### src/rtl/nx_node_pkg.sv
// Shared types and constants for the nx_node control path: command ids,
// payload field positions and the transmit-scheduler state encoding.
`timescale 1ns/1ps
package nx_node_pkg;

    localparam int DEF_PAYLOAD_W = 24;
    localparam int DEF_INSTR_W   = 15;
    localparam int DEF_IO_W      = 4;
    localparam int DEF_SLOTS     = 32;

    // SIGNAL_STATE carries the value at a fixed bit, the index sits at the bottom
    localparam int VALUE_BIT      = 8;
    localparam int SIG_INDEX_LSB  = 0;
    localparam int LOAD_SLOT_LSB  = 0;

    typedef enum logic [1:0] {
        CMD_LOAD_INSTR   = 2'd0,
        CMD_SIGNAL_STATE = 2'd1,
        CMD_RSVD_2       = 2'd2,
        CMD_RSVD_3       = 2'd3
    } cmd_t;

    typedef enum logic {
        TX_IDLE = 1'b0,
        TX_SEND = 1'b1
    } tx_state_t;

    function automatic logic [7:0] sat_inc8(input logic [7:0] v);
        return (v == 8'hFF) ? v : (v + 8'd1);
    endfunction

endpackage

### src/rtl/nx_node_control_rr_arbiter.sv
// Round-robin picker: returns the first asserted request at or after ptr_i,
// wrapping around, plus a flag telling whether any request is present.
`timescale 1ns/1ps
module nx_rr_arbiter #(
    parameter int N  = 4,
    parameter int PW = $clog2(N)
) (
    input  logic [N-1:0]  req_i,
    input  logic [PW-1:0] ptr_i,
    output logic [PW-1:0] grant_o,
    output logic          any_o
);

    // Scan from the farthest offset down so the nearest request wins last
    always_comb begin
        int          sum_v;
        logic [PW-1:0] idx_v;
        grant_o = '0;
        any_o   = 1'b0;
        sum_v   = 0;
        idx_v   = '0;
        for (int off = N - 1; off >= 0; off--) begin
            sum_v   = int'(ptr_i) + off;
            sum_v   = (sum_v >= N) ? (sum_v - N) : sum_v;
            idx_v   = PW'(sum_v);
            grant_o = req_i[idx_v] ? idx_v : grant_o;
            any_o   = any_o | req_i[idx_v];
        end
    end

endmodule

### src/rtl/nx_node_control.sv
// Command decoder and output scheduler between receiver, core and transmitter:
// turns received commands into core load strobes and reports changed core outputs.
`timescale 1ns/1ps
module nx_node_control
    import nx_node_pkg::*;
#(
    parameter int PAYLOAD_W = DEF_PAYLOAD_W,
    parameter int INSTR_W   = DEF_INSTR_W,
    parameter int IO_W      = DEF_IO_W,
    parameter int SLOTS     = DEF_SLOTS,
    parameter int SLOT_W    = $clog2(SLOTS),
    parameter int IDX_W     = $clog2(IO_W)
) (
    input  logic                 clk,
    input  logic                 rst,
    input  logic                 in_setup,
    input  logic [1:0]           rx_command,
    input  logic [PAYLOAD_W-1:0] rx_payload,
    input  logic                 rx_valid,
    output logic                 rx_ready,
    output logic [INSTR_W-1:0]   load_instr,
    output logic [SLOT_W-1:0]    load_slot,
    output logic                 load_valid,
    output logic                 in_value,
    output logic [IDX_W-1:0]     in_index,
    output logic                 in_valid,
    input  logic [IO_W-1:0]      out_values,
    input  logic [IO_W-1:0]      out_valids,
    output logic [1:0]           tx_command,
    output logic [PAYLOAD_W-1:0] tx_payload,
    output logic                 tx_valid,
    input  logic                 tx_ready,
    output logic [7:0]           drop_count
);

    cmd_t                 rx_cmd_s;
    logic                 rx_hs_s;

    logic                 rx_ready_q;
    logic                 load_valid_q, load_valid_d;
    logic [INSTR_W-1:0]   load_instr_q, load_instr_d;
    logic [SLOT_W-1:0]    load_slot_q,  load_slot_d;
    logic                 in_valid_q,   in_valid_d;
    logic                 in_value_q,   in_value_d;
    logic [IDX_W-1:0]     in_index_q,   in_index_d;
    logic [7:0]           drop_q,       drop_d;

    tx_state_t            tx_state_q,   tx_state_d;
    logic                 tx_valid_q,   tx_valid_d;
    logic [1:0]           tx_cmd_q,     tx_cmd_d;
    logic [PAYLOAD_W-1:0] tx_payload_q, tx_payload_d;
    logic [IDX_W-1:0]     sel_idx_q,    sel_idx_d;
    logic                 sel_val_q,    sel_val_d;
    logic [IO_W-1:0]      sent_q,       sent_d;
    logic [IO_W-1:0]      known_q,      known_d;
    logic [IDX_W-1:0]     rr_ptr_q,     rr_ptr_d;

    logic [IO_W-1:0]      pend_s;
    logic [IDX_W-1:0]     grant_s;
    logic                 any_s;

    assign rx_cmd_s = cmd_t'(rx_command);
    assign rx_hs_s  = rx_valid & rx_ready_q;

    generate
        if (SLOT_W + INSTR_W < PAYLOAD_W) begin : g_pad
            logic unused_s;
            assign unused_s = ^rx_payload[PAYLOAD_W-1:SLOT_W+INSTR_W];
        end
    endgenerate

    // Command decode; field registers only move when their strobe fires
    always_comb begin
        load_valid_d = 1'b0;
        load_instr_d = load_instr_q;
        load_slot_d  = load_slot_q;
        in_valid_d   = 1'b0;
        in_value_d   = in_value_q;
        in_index_d   = in_index_q;
        drop_d       = drop_q;
        if (rx_hs_s) begin
            case (rx_cmd_s)
                CMD_LOAD_INSTR: begin
                    if (in_setup) begin
                        load_valid_d = 1'b1;
                        load_instr_d = rx_payload[SLOT_W +: INSTR_W];
                        load_slot_d  = rx_payload[LOAD_SLOT_LSB +: SLOT_W];
                    end else begin
                        drop_d = sat_inc8(drop_q);
                    end
                end
                CMD_SIGNAL_STATE: begin
                    in_valid_d = 1'b1;
                    in_value_d = rx_payload[VALUE_BIT];
                    in_index_d = rx_payload[SIG_INDEX_LSB +: IDX_W];
                end
                default: begin
                    drop_d = sat_inc8(drop_q);
                end
            endcase
        end else begin
            drop_d = drop_q;
        end
    end

    // An output needs reporting when valid and never sent or differing from what was sent
    assign pend_s = out_valids & (~known_q | (out_values ^ sent_q));

    nx_rr_arbiter #(
        .N  (IO_W),
        .PW (IDX_W)
    ) u_arb (
        .req_i   (pend_s),
        .ptr_i   (rr_ptr_q),
        .grant_o (grant_s),
        .any_o   (any_s)
    );

    // Transmit scheduler: capture one changed output, hold it until accepted
    always_comb begin
        tx_state_d   = tx_state_q;
        tx_valid_d   = tx_valid_q;
        tx_cmd_d     = tx_cmd_q;
        tx_payload_d = tx_payload_q;
        sel_idx_d    = sel_idx_q;
        sel_val_d    = sel_val_q;
        sent_d       = sent_q;
        known_d      = known_q;
        rr_ptr_d     = rr_ptr_q;
        case (tx_state_q)
            TX_IDLE: begin
                if (any_s) begin
                    tx_valid_d                   = 1'b1;
                    tx_cmd_d                     = CMD_SIGNAL_STATE;
                    tx_payload_d                 = '0;
                    tx_payload_d[VALUE_BIT]      = out_values[grant_s];
                    tx_payload_d[SIG_INDEX_LSB +: IDX_W] = grant_s;
                    sel_idx_d                    = grant_s;
                    sel_val_d                    = out_values[grant_s];
                    tx_state_d                   = TX_SEND;
                end else begin
                    tx_valid_d = 1'b0;
                end
            end
            TX_SEND: begin
                if (tx_ready) begin
                    tx_valid_d         = 1'b0;
                    sent_d[sel_idx_q]  = sel_val_q;
                    known_d[sel_idx_q] = 1'b1;
                    rr_ptr_d           = (sel_idx_q == IDX_W'(IO_W - 1)) ? '0
                                                                         : (sel_idx_q + 1'b1);
                    tx_state_d         = TX_IDLE;
                end else begin
                    tx_valid_d = 1'b1;
                end
            end
            default: begin
                tx_valid_d = 1'b0;
                tx_state_d = TX_IDLE;
            end
        endcase
    end

    // State and output registers
    always_ff @(posedge clk or posedge rst) begin
        if (rst) begin
            rx_ready_q   <= 1'b0;
            load_valid_q <= 1'b0;
            load_instr_q <= '0;
            load_slot_q  <= '0;
            in_valid_q   <= 1'b0;
            in_value_q   <= 1'b0;
            in_index_q   <= '0;
            drop_q       <= 8'd0;
            tx_state_q   <= TX_IDLE;
            tx_valid_q   <= 1'b0;
            tx_cmd_q     <= 2'd0;
            tx_payload_q <= '0;
            sel_idx_q    <= '0;
            sel_val_q    <= 1'b0;
            sent_q       <= '0;
            known_q      <= '0;
            rr_ptr_q     <= '0;
        end else begin
            rx_ready_q   <= 1'b1;
            load_valid_q <= load_valid_d;
            load_instr_q <= load_instr_d;
            load_slot_q  <= load_slot_d;
            in_valid_q   <= in_valid_d;
            in_value_q   <= in_value_d;
            in_index_q   <= in_index_d;
            drop_q       <= drop_d;
            tx_state_q   <= tx_state_d;
            tx_valid_q   <= tx_valid_d;
            tx_cmd_q     <= tx_cmd_d;
            tx_payload_q <= tx_payload_d;
            sel_idx_q    <= sel_idx_d;
            sel_val_q    <= sel_val_d;
            sent_q       <= sent_d;
            known_q      <= known_d;
            rr_ptr_q     <= rr_ptr_d;
        end
    end

    assign rx_ready   = rx_ready_q;
    assign load_valid = load_valid_q;
    assign load_instr = load_instr_q;
    assign load_slot  = load_slot_q;
    assign in_valid   = in_valid_q;
    assign in_value   = in_value_q;
    assign in_index   = in_index_q;
    assign drop_count = drop_q;
    assign tx_valid   = tx_valid_q;
    assign tx_command = tx_cmd_q;
    assign tx_payload = tx_payload_q;

endmodule
### config.mk
export PLATFORM = asap7
export DESIGN_NAME = nx_node_control
export DESIGN_NICKNAME = d
export VERILOG_FILES = /design/src/rtl/nx_node_pkg.sv /design/src/rtl/nx_node_control_rr_arbiter.sv /design/src/rtl/nx_node_control.sv
export SDC_FILE = /design/constraint.sdc
export NUM_CORES = 1
export LEC_CHECK = 0
export BUFFER_PORTS_ARGS = -buffer_cell BUFx3_ASAP7_75t_R
export CAP_MARGIN = 15
export CORE_MARGIN = 1.2
export CORE_UTILIZATION = 46
export CORNER = TC
export CTS_CLUSTER_SIZE = 16
export DETAILED_ROUTE_END_ITERATION = 7
export HOLD_SLACK_MARGIN = 10.0
export PLACE_DENSITY = 0.87
export SYNTH_ARGS = -nofsm -noshare
export SYNTH_HDL_FRONTEND = slang
export SYNTH_SLANG_ARGS = --single-unit
### constraint.sdc
# times in ps, capacitances in fF
create_clock -name clk -period 300 [get_ports clk]
set_clock_uncertainty 20 [all_clocks]
set_input_delay 60 -clock clk [delete_from_list [all_inputs] [get_ports clk]]
set_output_delay 60 -clock clk [all_outputs]
set_load 0.5 [all_outputs]
; ---- Word-level counts from Yosys, hierarchy flattened
; Index checks and enable logic that the tools add are counted.
[word_totals]
register_bits = 52
inputBits = 39
out_inout_bits = 61
elab_cells = 91
[op_classes]
n_addsub = 9
magnitude_cmp = 11
n_eq_ne = 4
muxes = 33
bitwise = 11
n_reduce_logical = 7
[op_table]
columns = operator, count
row1 = $lt 2x3->1 const B, 6
row2 = $mux 2, 9
row3 = $mux 8, 2
row4 = $pmux 8 s2, 1
row5 = $mux 1, 13
row6 = $bmux 1 s2, 5
row7 = $ge 3x3->1 const B, 3
row8 = $add 8x1->8 const B, 1
row9 = $eq 8x8->1 const B, 1
row10 = $or 4x4->4, 2
row11 = $sub 2x1->2 const B, 4
row12 = $add 2x2->3 const B, 2
row13 = $reduce_and 2->1, 3
row14 = $reduce_and 3->1, 2
row15 = $and 4x4->4, 1
row16 = $bwmux 4, 1
row17 = $not 4->4, 1
row18 = $xor 4x4->4, 1
row19 = $add 2x1->3 const B, 1
row20 = $ge 2x3->1 const B, 1
row21 = $or 1x1->1, 3
row22 = $add 2x1->2 const B, 1
row23 = $demux 1 s2, 1
row24 = $eq 2x1->1 const B, 1
row25 = other kinds (8), 9

; ---- Logic depth before layout (Yosys ltp)
; Gate-level depths: netlist of run 1.
[logic_depth]
depth_word = 11
depth_mapped = 6

; ---- By module
; Synthesis of run 1 repeated with hierarchy kept, for this count alone.
[unflattened]
cells_unflattened = 263
area_unflattened_um2 = 36.610
[modules_own_cells]
columns = mod, n_inst, cells_each, area_per_inst_um2
row1 = nx_node_control, 1, 249, 35.327
row2 = nx_rr_arbiter, 1, 14, 1.283

; ---- Least setup slack after synthesis of run 1
; OpenSTA, ideal clock, no wires.
[synth_timing]
kind = register -> register
startpoint = reg drop_q[4], in the netlist drop_count[4]
endpoint = reg drop_q[5], in the netlist drop_count[5]
arrival_ps = 256.0
required_ps = 255.5
setup_slack_ps = -0.5
stages_incl_launch_ff = 7
n_path_buf = 0
synth_period_minus_slack_ps = 300.5
path_cell_list = DFFASRHQNx1 -> OR4x1 -> OR4x1 -> OAI21x1 -> OR4x2 -> OR3x1 -> XNOR2x1
[synth_via]
elab_chain_len = 4
elab_cells_between_ends = 5
cone_classes = add/sub (1) / eq/ne (1) / mux (3)
[synth_lines]
columns = element, line
row1 = start: declaration, nx_node_control.sv:46  ; logic [7:0] drop_q, drop_d;
row2 = start signal: assignment, nx_node_control.sv:192  ; drop_q <= drop_d;
row3 = $add 8x1->8 or $eq 8x8->1 (tied branches), nx_node_pkg.sv:29  ; return (v == 8'hFF) ? v : (v + 8'd1);
row4 = $mux 8 *, nx_node_pkg.sv:29
row5 = $mux 8, nx_node_control.sv:84  ; if (in_setup) begin
row6 = $pmux 8 s2 *, nx_node_control.sv:82  ; case (rx_cmd_s)
; Mark *: on every way between the ends. The rest lies on a longest branch, timed or not. The select of a mux whose other input is x is not followed.
; A chain may end at the register's enable or synchronous reset.

; ---- Worst setup path in the final report of run 1
[layout_timing]
startpoint = reg drop_q[5], in the netlist drop_count[5]
endpoint = reg drop_q[5], in the netlist drop_count[5]
; Same word-level chain as after synthesis.

==> impl_metrics.json, run 1 <==
{
  "route.m3.wl_microns": 385,
  "netlist_top_cells_area": "DFFASRHQNx1 (51%), OA21x2 (9.6%), OR2x2 (5.8%)",
  "drtPass1Iterations": 3,
  "outcome": "finished, final reports clean",
  "die-area_sq_um": 127,
  "grt_pass1_vias": 2734,
  "maxCapViolations": 0,
  "synth_cell_types": 28,
  "worst_hold_path_type": "in -> reg",
  "synth.top_cell.area_share": 0.513,
  "fill_cells": 398,
  "drt_iter0_drc": 57,
  "crit_path_start_kind": "flop",
  "postLayoutCoreUtil": 0.647,
  "postCtsResizedCells": 0,
  "detail_route.wl_per_cell_microns": 1.58,
  "top_layer_used": "M5",
  "dr_total_vias": 2684,
  "initial_core_util": 0.476,
  "cts_root_buffer": "BUFx2",
  "crit_path_max_fanout": 4,
  "yosys_warnings": 1,
  "synth_top_cell_by_area": "DFFASRHQNx1",
  "cts_htree_levels": 2,
  "crit_required_ps": 326,
  "syn2layout_area_growth_pct": 35.8,
  "p_leak_nw": 35.7,
  "arrival_ps": 315,
  "grt_start_max_net_pins": 28,
  "grt_setup_unrepaired": "false",
  "buffer_ports.inserted": 73,
  "slew_headroom": 0.675,
  "fp.dieW_microns": 11.3,
  "finalNetCount": 454,
  "async_reset_ff_frac": 1.00,
  "multi_input_comb_area_sq_um": 13.5,
  "dr_wl_m4_microns": 93,
  "final.period_utilization": 0.964,
  "antennaDiodeCount": 0,
  "layout.cells.most_common_list": "BUFx3 (82), TIEHIx1 (50), DFFASRHQNx1 (49)",
  "power_per_cell_area_nw_per_um2": 14300,
  "die-height_microns": 11.3,
  "number_of_pins_exceeding_their_max_slew_limit_in_the_final_report": 0,
  "routed_wirelength_microns": 757,
  "fin_area_sq_um": 49.2,
  "core.rowCount": 32,
  "detailed_place.area_sq_um": 46.3,
  "cts_buffers": 5,
  "ys_ff_latch": 49,
  "grt.total_usage": 0.0737,
  "finalSetupViolations": 0,
  "drc_errors": 0,
  "endpoint_kind": "flop",
  "synth_sequential_area_ratio": 0.513,
  "clk_pin_slew_worst_paths_ps": 48,
  "final_estimated_routing_congestion_in_global_placement": 0.544,
  "worstSkewPairLatency_ps": 58,
  "detailed_place_hpwl_microns": 585,
  "drive_above_1_share": 0.474,
  "viasPerCell": 5.59,
  "ys.flop_type": "DFFASRHQNx1",
  "numClockSinks": 49,
  "grt_first_pass_wirelength_microns": 1200,
  "syn_avg_cell_area_sq_um": 0.143,
  "preCtsSetupSlack_ps": 8.39,
  "post-route-worst-setup-slack_ps": 10.7,
  "boundaryPins": 100,
  "fin_setup_tns_ps": 0,
  "syn-cell-area_sq_um": 36.2,
  "final_period_minus_worst_setup_slack_ps": 289,
  "drt-m2-wl_microns": 233,
  "tritoncts_clock_tree": "built",
  "most_frequent_standard_cell_in_the_layout_excluding_fill_and_tap_cells": "BUFx3",
  "worst_slew_pin_slew_ps": 104,
  "globalRoute.totalOverflow": 0,
  "core_area_sq_um": 76.0,
  "maxClockFrequency_mhz": 3460,
  "vdd.ir_drop.worst_v": 0.00394,
  "seq_area_sq_um": 18.6,
  "critPathKind": "reg -> reg",
  "postSynthCellCount": 254,
  "postRouteAntennaNets": 0,
  "timing.hold.ws_ps": 14.5,
  "finalHoldViolations": 0,
  "max-clock-path-buffers": 2
}
-- power breakdown --
group | total [W] | switching (W) | internal [W] | leakage [nW]
logic | 0.000327 | 0.000140 | 0.000187 | 26.0
clock network | 0.0000883 | 0.0000661 | 0.0000222 | 0.648
registers | 0.000286 | 0.0000358 | 0.000250 | 9.03
total | 0.000701 | 0.000242 | 0.000460 | 35.7
-- layout make-up --
class	count	area share
Clock buffer	5	0.00741
Inverter	48	0.0439
Tap cell	64	0.0379
Timing Repair Buffer	111	0.190
Sequential cell	49	0.378
Clock inverter	3	0.00533
Multi-Input combinational cell	128	0.274
Tie cell	72	0.0640
-- worst max-delay path, stage by stage (launching register included) --
cell         delay, ps
DFFASRHQNx1         74
OR4x1               42
OR4x1               46
OAI21x1             18
OR4x2               28
OR3x1               25
XNOR2x1             23
-- flip-flops by register name, indices dropped and copies added (netlist names) --
| register | flops |
|---|---|
| load_instr | 15 |
| drop_count | 8 |
| load_slot | 5 |
| known_q | 4 |
| sent_q | 4 |
| in_index | 2 |
| rr_ptr_q | 2 |
| in_valid | 1 |
| in_value | 1 |
| load_valid | 1 |
| rx_ready | 1 |
| sel_idx_q | 1 |
| sel_val_q | 1 |
| tx_command | 1 |
| tx_payload | 1 |
| tx_valid | 1 |
-- cell families after synthesis --
family	Yosys count	synth area share
AO/OA/AOI/OAI	58	0.175
XOR/XNOR	10	0.0455
buffers and inverters	75	0.113
flip-flops	49	0.513
other	2	0.00241
AND/OR/NAND/NOR	60	0.151
-- cell usage after synthesis, drive strengths merged, types with 2 or more instances --
cell        n
INV        48
OR5         2
AND2        5
AOI21       3
XNOR2       9
DFFASRHQN  49
BUF        27
AND3        4
OA21       34
OR2        24
OR4         5
OAI21       9
OR3         5
AO21        4
NOR2        2
OA211       5
NAND2      11
-- path summary, 6_finish.rpt --
kind	startpoint	endpoint	cells past startpoint	slack [ps]
worst max-delay path	drop_count[5]$_DFFE_PP0P_	drop_count[5]$_DFFE_PP0P_	6	11
min in group asynchronous	rst	known_q[2]$_DFFE_PP0P_	4	27
worst max register to register	drop_count[5]$_DFFE_PP0P_	drop_count[5]$_DFFE_PP0P_	6	11
worst min-delay path	out_values[2]	sel_val_q$_DFFE_PP0P_	4	14
worst min register to register	known_q[3]$_DFFE_PP0P_	known_q[3]$_DFFE_PP0P_	1	38
max in group asynchronous	rst	in_index[0]$_DFFE_PP0P_	5	152
-- through the flow --
step                      total power [W]  cells
after floorplan                  0.000504    324
after global placement           0.000603    442
after detailed placement         0.000608    442
after CTS                        0.000698    476
after global routing             0.000729    480
final                            0.000701    480
-- timing repair --
item | in CTS | in global routing
endpoints found under the setup margin | 0 | 1
hold endpoints to repair | 49 | 8
hold buffers | 26 | 2
setup buffers | 0 | 2
-- per-layer routing --
layer / global-route usage / up-vias
M7: 0 / -
M6: 0 / 0
M5: 0.0263 / 0
M4: 0.0437 / 54
M3: 0.157 / 170
M2: 0.133 / 1435
M1: - / 1025
Note: power is estimated with default switching activity, not from simulation.
==> inputs of run 2 (changes only) <==
==> constraint.sdc (replaced) <==
# times in ps, capacitances in fF
create_clock -name clk -period 300 [get_ports clk]
set_clock_uncertainty 20 [all_clocks]
set_input_delay 45 -clock clk [delete_from_list [all_inputs] [get_ports clk]]
set_output_delay 45 -clock clk [all_outputs]
set_load 0.5 [all_outputs]
==> impl_metrics.json, run 2 (synthesized netlist as in run 1, its figures left out) <==
{
  "reg2reg_depth": 6,
  "placed_cells_incl_taps": 441,
  "critical-path-top-delay-family": "compound AO/OA/AOI/OAI gates",
  "boundaryPins": 100,
  "drtPass1Iterations": 3,
  "numClockSinks": 49,
  "crit_path_max_fanout": 4,
  "grt_pass1_vias": 2872,
  "max-clock-path-buffers": 2,
  "fin_setup_tns_ps": 0,
  "cp_cell_sequence": "XNOR2x1 -> OA211x2 -> AO221x1 -> NOR2x1 -> AOI211x1 -> AOI221x1",
  "worst_hold_path_type": "in -> reg",
  "buffer_ports.inserted": 73,
  "finalSetupViolations": 0,
  "rr_endpoint": "sel_val_q$_DFFE_PP0P_",
  "layout.cells.most_common_list": "BUFx3 (83), BUFx2 (62), TIEHIx1 (50)",
  "worst_slew_pin_slew_ps": 213,
  "cts_htree_levels": 2,
  "number_of_pins_exceeding_their_max_slew_limit_in_the_final_report": 0,
  "timing.hold.ws_ps": 11.7,
  "final_estimated_routing_congestion_in_global_placement": 0.548,
  "cts_root_buffer": "BUFx2",
  "critPathKind": "reg -> reg",
  "critPathBufInv": 0,
  "crit_start": "sent_q[0]$_DFFE_PP0P_",
  "arrival_ps": 317,
  "drc_errors": 0,
  "cpMaxStageDelayCell": "DFFASRHQNx1",
  "route.m3.wl_microns": 423,
  "globalRoute.totalOverflow": 0,
  "cts_buffers": 5,
  "antennaDiodeCount": 0,
  "r2r-start": "sent_q[0]$_DFFE_PP0P_",
  "detailed_place_hpwl_microns": 581,
  "postRouteAntennaNets": 0,
  "grt_first_pass_wirelength_microns": 1300,
  "outcome": "finished, final reports clean",
  "worstSkewPairLatency_ps": 58,
  "die-height_microns": 11.3,
  "endpoint_kind": "flop",
  "hold_depth": 4,
  "dr_total_vias": 2850,
  "final.period_utilization": 0.979,
  "power_per_cell_area_nw_per_um2": 14000,
  "crit_path_start_kind": "flop",
  "ff2ff_setup_slack_ps": 6,
  "drive_above_1_share": 0.508,
  "drt-m2-wl_microns": 258,
  "syn2layout_area_growth_pct": 41.4,
  "maxClockFrequency_mhz": 3400,
  "fp.dieW_microns": 11.3,
  "core.rowCount": 32,
  "tritoncts_clock_tree": "built",
  "initial_core_util": 0.476,
  "detail_route.wl_per_cell_microns": 1.59,
  "finalHoldViolations": 0,
  "largest_register_ffs": 15,
  "crit_path_max_incr_delay_ps": 76,
  "clk_pin_slew_worst_paths_ps": 46,
  "fin_total_pwr_w": 0.000718,
  "slew_headroom": 0.333,
  "viasPerCell": 5.60,
  "routed_wirelength_microns": 809,
  "finalNetCount": 483,
  "grt_start_max_net_pins": 50,
  "maxCapViolations": 0,
  "p_leak_nw": 37.6,
  "worstHoldEndpoint": "drop_count[7]$_DFFE_PP0P_",
  "dr_wl_m4_microns": 87,
  "die-area_sq_um": 127,
  "final_cells": 509,
  "drt_iter0_drc": 83,
  "grt.total_usage": 0.0801,
  "most_frequent_standard_cell_in_the_layout_excluding_fill_and_tap_cells": "BUFx3",
  "crit_required_ps": 323,
  "vdd.ir_drop.worst_v": 0.00399,
  "core_area_sq_um": 76.0,
  "final_period_minus_worst_setup_slack_ps": 294,
  "holdCritStartpoint": "rx_valid"
}
run 2: cell types whose count changed in the layout (fill, tap and decap cells not counted), sizes merged:
cell	change
BUF	+29
run 2: worst reg2reg max path: stages, from the launching register on:
cell	delay, ps
DFFASRHQNx1	76
XNOR2x1	34
OA211x2	38
AO221x1	39
NOR2x1	25
AOI211x1	26
AOI221x1	21
run 2: how the worst max path moves through the flow:
stage                                      endpoint  slack (ps)  depth (start not counted)
final                         sel_val_q$_DFFE_PP0P_           6                          6
after global routing          sel_val_q$_DFFE_PP0P_          -3                          6
after CTS                     sel_val_q$_DFFE_PP0P_           5                          7
after detailed placement      sel_val_q$_DFFE_PP0P_          10                          6
after global placement    drop_count[5]$_DFFE_PP0P_          14                          6
after floorplan           drop_count[5]$_DFFE_PP0P_         0.3                          6
run 2: layout make-up:
class,instances,area [sq um]
clock buffers,5,0.365
multi-input cells,128,13.5
fillers,393,24.8
flip-flops and latches,49,18.6
clock inverters,3,0.262
inverters,48,2.16
well taps,64,1.87
repair buffers,140,11.4
tie cells,72,3.15
run 2: per-layer routing:
layer  track usage  part of all wire  vias to the layer above
M1               -                 -                     1084
M2           0.151              0.32                     1515
M3           0.176              0.52                      193
M4          0.0373              0.11                       58
M5          0.0246             0.049                        0
M6               0                 0                        0
M7               0                 0                        -
run 2: where the power goes:
group          switching, W  internal (W)
Combinational      0.000147      0.000197
Clock             0.0000659     0.0000225
Sequential        0.0000357      0.000250
Total              0.000248      0.000470
run 2: repair_timing:
action	CTS	global route
hold buffers	56	2
setup buffers	0	3
endpoints found under the hold margin	33	2
endpoints found under the setup margin	0	1
gates resized for setup	0	0
run 2: through the flow:
stage                     utilization  setup slack, ps  area [sq um]
after global routing            0.674            -3.00          51.2
final                           0.674             6.25          51.2
after global placement          0.608             13.5          46.2
after floorplan                     -            0.276          39.3
after detailed placement        0.608             9.65          46.2
after CTS                       0.669             5.00          50.9
==> inputs of run 3 (changes only) <==
CELL_PAD_IN_SITES_DETAIL_PLACEMENT = 1   (was default)
CELL_PAD_IN_SITES_GLOBAL_PLACEMENT = 1   (was default)
CORE_UTILIZATION = 36   (was 46)
RECOVER_POWER = 50   (was default)
==> impl_metrics.json, run 3 (synthesized netlist as in run 1, its figures left out) <==
{
  "outcome": "finished, final reports clean",
  "max-clock-path-buffers": 2,
  "grt_setup_unrepaired": "false",
  "vdd.ir_drop.worst_v": 0.00454,
  "power_per_cell_area_nw_per_um2": 14000,
  "dr_total_vias": 2743,
  "power.sequential.fraction": 0.403,
  "final.period_utilization": 0.977,
  "grt_pass1_vias": 2915,
  "maxClockFrequency_mhz": 3410,
  "worstHoldEndpoint": "rr_ptr_q[1]$_DFFE_PP0P_",
  "r2r-start": "sent_q[0]$_DFFE_PP0P_",
  "ff2ff_setup_slack_ps": 7,
  "fill_cells": 721,
  "finalSetupViolations": 0,
  "cp_cell_sequence": "XNOR2x1 -> OA211x2 -> AO221x1 -> NOR2x1 -> AOI211x1 -> AOI221x1",
  "timing.hold.ws_ps": 11.7,
  "endpoint_kind": "flop",
  "core_area_sq_um": 97.1,
  "globalRoute.totalOverflow": 0,
  "postCtsResizedCells": 0,
  "grt_start_max_net_pins": 28,
  "fin_setup_tns_ps": 0,
  "postLayoutCoreUtil": 0.521,
  "power.switching_w": 0.000238,
  "critPathKind": "reg -> reg",
  "largest_register_ffs": 15,
  "detail_route.wl_per_cell_microns": 1.66,
  "finalHoldViolations": 0,
  "drt_iter0_drc": 14,
  "slew_headroom": 0.264,
  "crit_path_max_incr_delay_ps": 77,
  "boundaryPins": 100,
  "layout.cells.most_common_list": "BUFx2 (68), BUFx3 (68), TIEHIx1 (50)",
  "fin_area_sq_um": 50.6,
  "worst-path-stages": 6,
  "cts_buffers": 5,
  "buffer_ports.inserted": 73,
  "worst_hold_path_type": "in -> reg",
  "worst_slew_pin_slew_ps": 235,
  "grt_first_pass_wirelength_microns": 1340,
  "detailed_place_hpwl_microns": 627,
  "rr_endpoint": "sel_val_q$_DFFE_PP0P_",
  "numClockSinks": 49,
  "finalNetCount": 473,
  "power.switching_fraction": 0.336,
  "initial_core_util": 0.373,
  "maxCapViolations": 0,
  "hold_depth": 4,
  "holdCritStartpoint": "tx_ready",
  "die-height_microns": 12.4,
  "crit_required_ps": 321,
  "postRouteAntennaNets": 0,
  "routed_wirelength_microns": 840,
  "core.rowCount": 36,
  "drc_errors": 0,
  "grt.total_usage": 0.0674,
  "power.share.combinational": 0.464,
  "cpMaxStageDelayCell": "DFFASRHQNx1",
  "die-area_sq_um": 155,
  "number_of_pins_exceeding_their_max_slew_limit_in_the_final_report": 0,
  "cell_internal_pwr_w": 0.000471,
  "arrival_ps": 314,
  "detailed_place.area_sq_um": 46.6,
  "tritoncts_clock_tree": "built",
  "fp.dieW_microns": 12.4,
  "viasPerCell": 5.41,
  "cts_root_buffer": "BUFx2",
  "final_period_minus_worst_setup_slack_ps": 293,
  "p_leak_nw": 36.4,
  "critPathBufInv": 0,
  "syn2layout_area_growth_pct": 39.6,
  "reg2reg_depth": 6,
  "worstSkewPairLatency_ps": 57,
  "crit_path_max_fanout": 4,
  "power.share.clock": 0.133,
  "antennaDiodeCount": 0,
  "drtPass1Iterations": 3,
  "critical-path-top-delay-family": "compound AO/OA/AOI/OAI gates",
  "crit_path_start_kind": "flop",
  "final_estimated_routing_congestion_in_global_placement": 0.525,
  "drive_above_1_share": 0.494,
  "clk_pin_slew_worst_paths_ps": 45,
  "cts_htree_levels": 2
}
## run 3: cell type report
type | count | area (sq um) | area share
timing repair buffer | 130 | 10.5 | 0.207
clock buffer | 7 | 0.612 | 0.0121
tap | 72 | 2.10 | 0.0415
multi-input combinational | 128 | 13.5 | 0.266
sequential | 49 | 18.6 | 0.367
tie | 72 | 3.15 | 0.0623
clock inverter | 1 | 0.0729 | 0.00144
inverter | 48 | 2.14 | 0.0424
## run 3: worst min-delay path, cell delays in order
cell and delay (ps):
BUFx2 15, BUFx3 18, AO21x1 19, OA21x2 15
## run 3: metal layers
metal / wire length (microns) / GRT usage / share of wire / vias to the layer above
M1: - / - / - / 1062
M2: 285 / 0.132 / 0.34 / 1482
M3: 433 / 0.148 / 0.52 / 139
M4: 67 / 0.0236 / 0.080 / 60
M5: 53 / 0.0243 / 0.063 / 0
M6: 0 / 0 / 0 / 0
M7: 0 / 0 / 0 / -
## run 3: worst max-delay path by stage
stage                              startpoint                         to  slack, ps
floorplan           drop_count[4]$_DFFE_PP0P_  drop_count[5]$_DFFE_PP0P_        0.3
global placement    drop_count[5]$_DFFE_PP0P_  drop_count[5]$_DFFE_PP0P_         13
detailed placement  drop_count[5]$_DFFE_PP0P_  drop_count[5]$_DFFE_PP0P_         12
CTS                     sent_q[0]$_DFFE_PP0P_      sel_val_q$_DFFE_PP0P_          6
global route            sent_q[0]$_DFFE_PP0P_      sel_val_q$_DFFE_PP0P_        0.8
finish                  sent_q[0]$_DFFE_PP0P_      sel_val_q$_DFFE_PP0P_          7
## run 3: timing repair
action	in CTS	in global routing
endpoints found under the hold margin	55	7
endpoints found under the setup margin	0	1
setup buffers	0	1
hold buffers	44	5
## run 3: power groups by stage
stage                     registers (W)  clock network, W  logic, W
final                          0.000286         0.0000942  0.000330
after global routing           0.000290          0.000101  0.000350
after CTS                      0.000287         0.0000966  0.000333
after detailed placement       0.000294                 0  0.000317
after global placement         0.000292                 0  0.000312
after floorplan                0.000295                 0  0.000209
## run 3: per-stage QoR
step | power, W | setup WS, ps | std cells
after floorplan | 0.000504 | 0.276 | 324
after global placement | 0.000604 | 12.5 | 450
after detailed placement | 0.000610 | 11.8 | 450
after CTS | 0.000717 | 6.21 | 502
after global routing | 0.000741 | 0.813 | 507
final | 0.000710 | 6.80 | 507
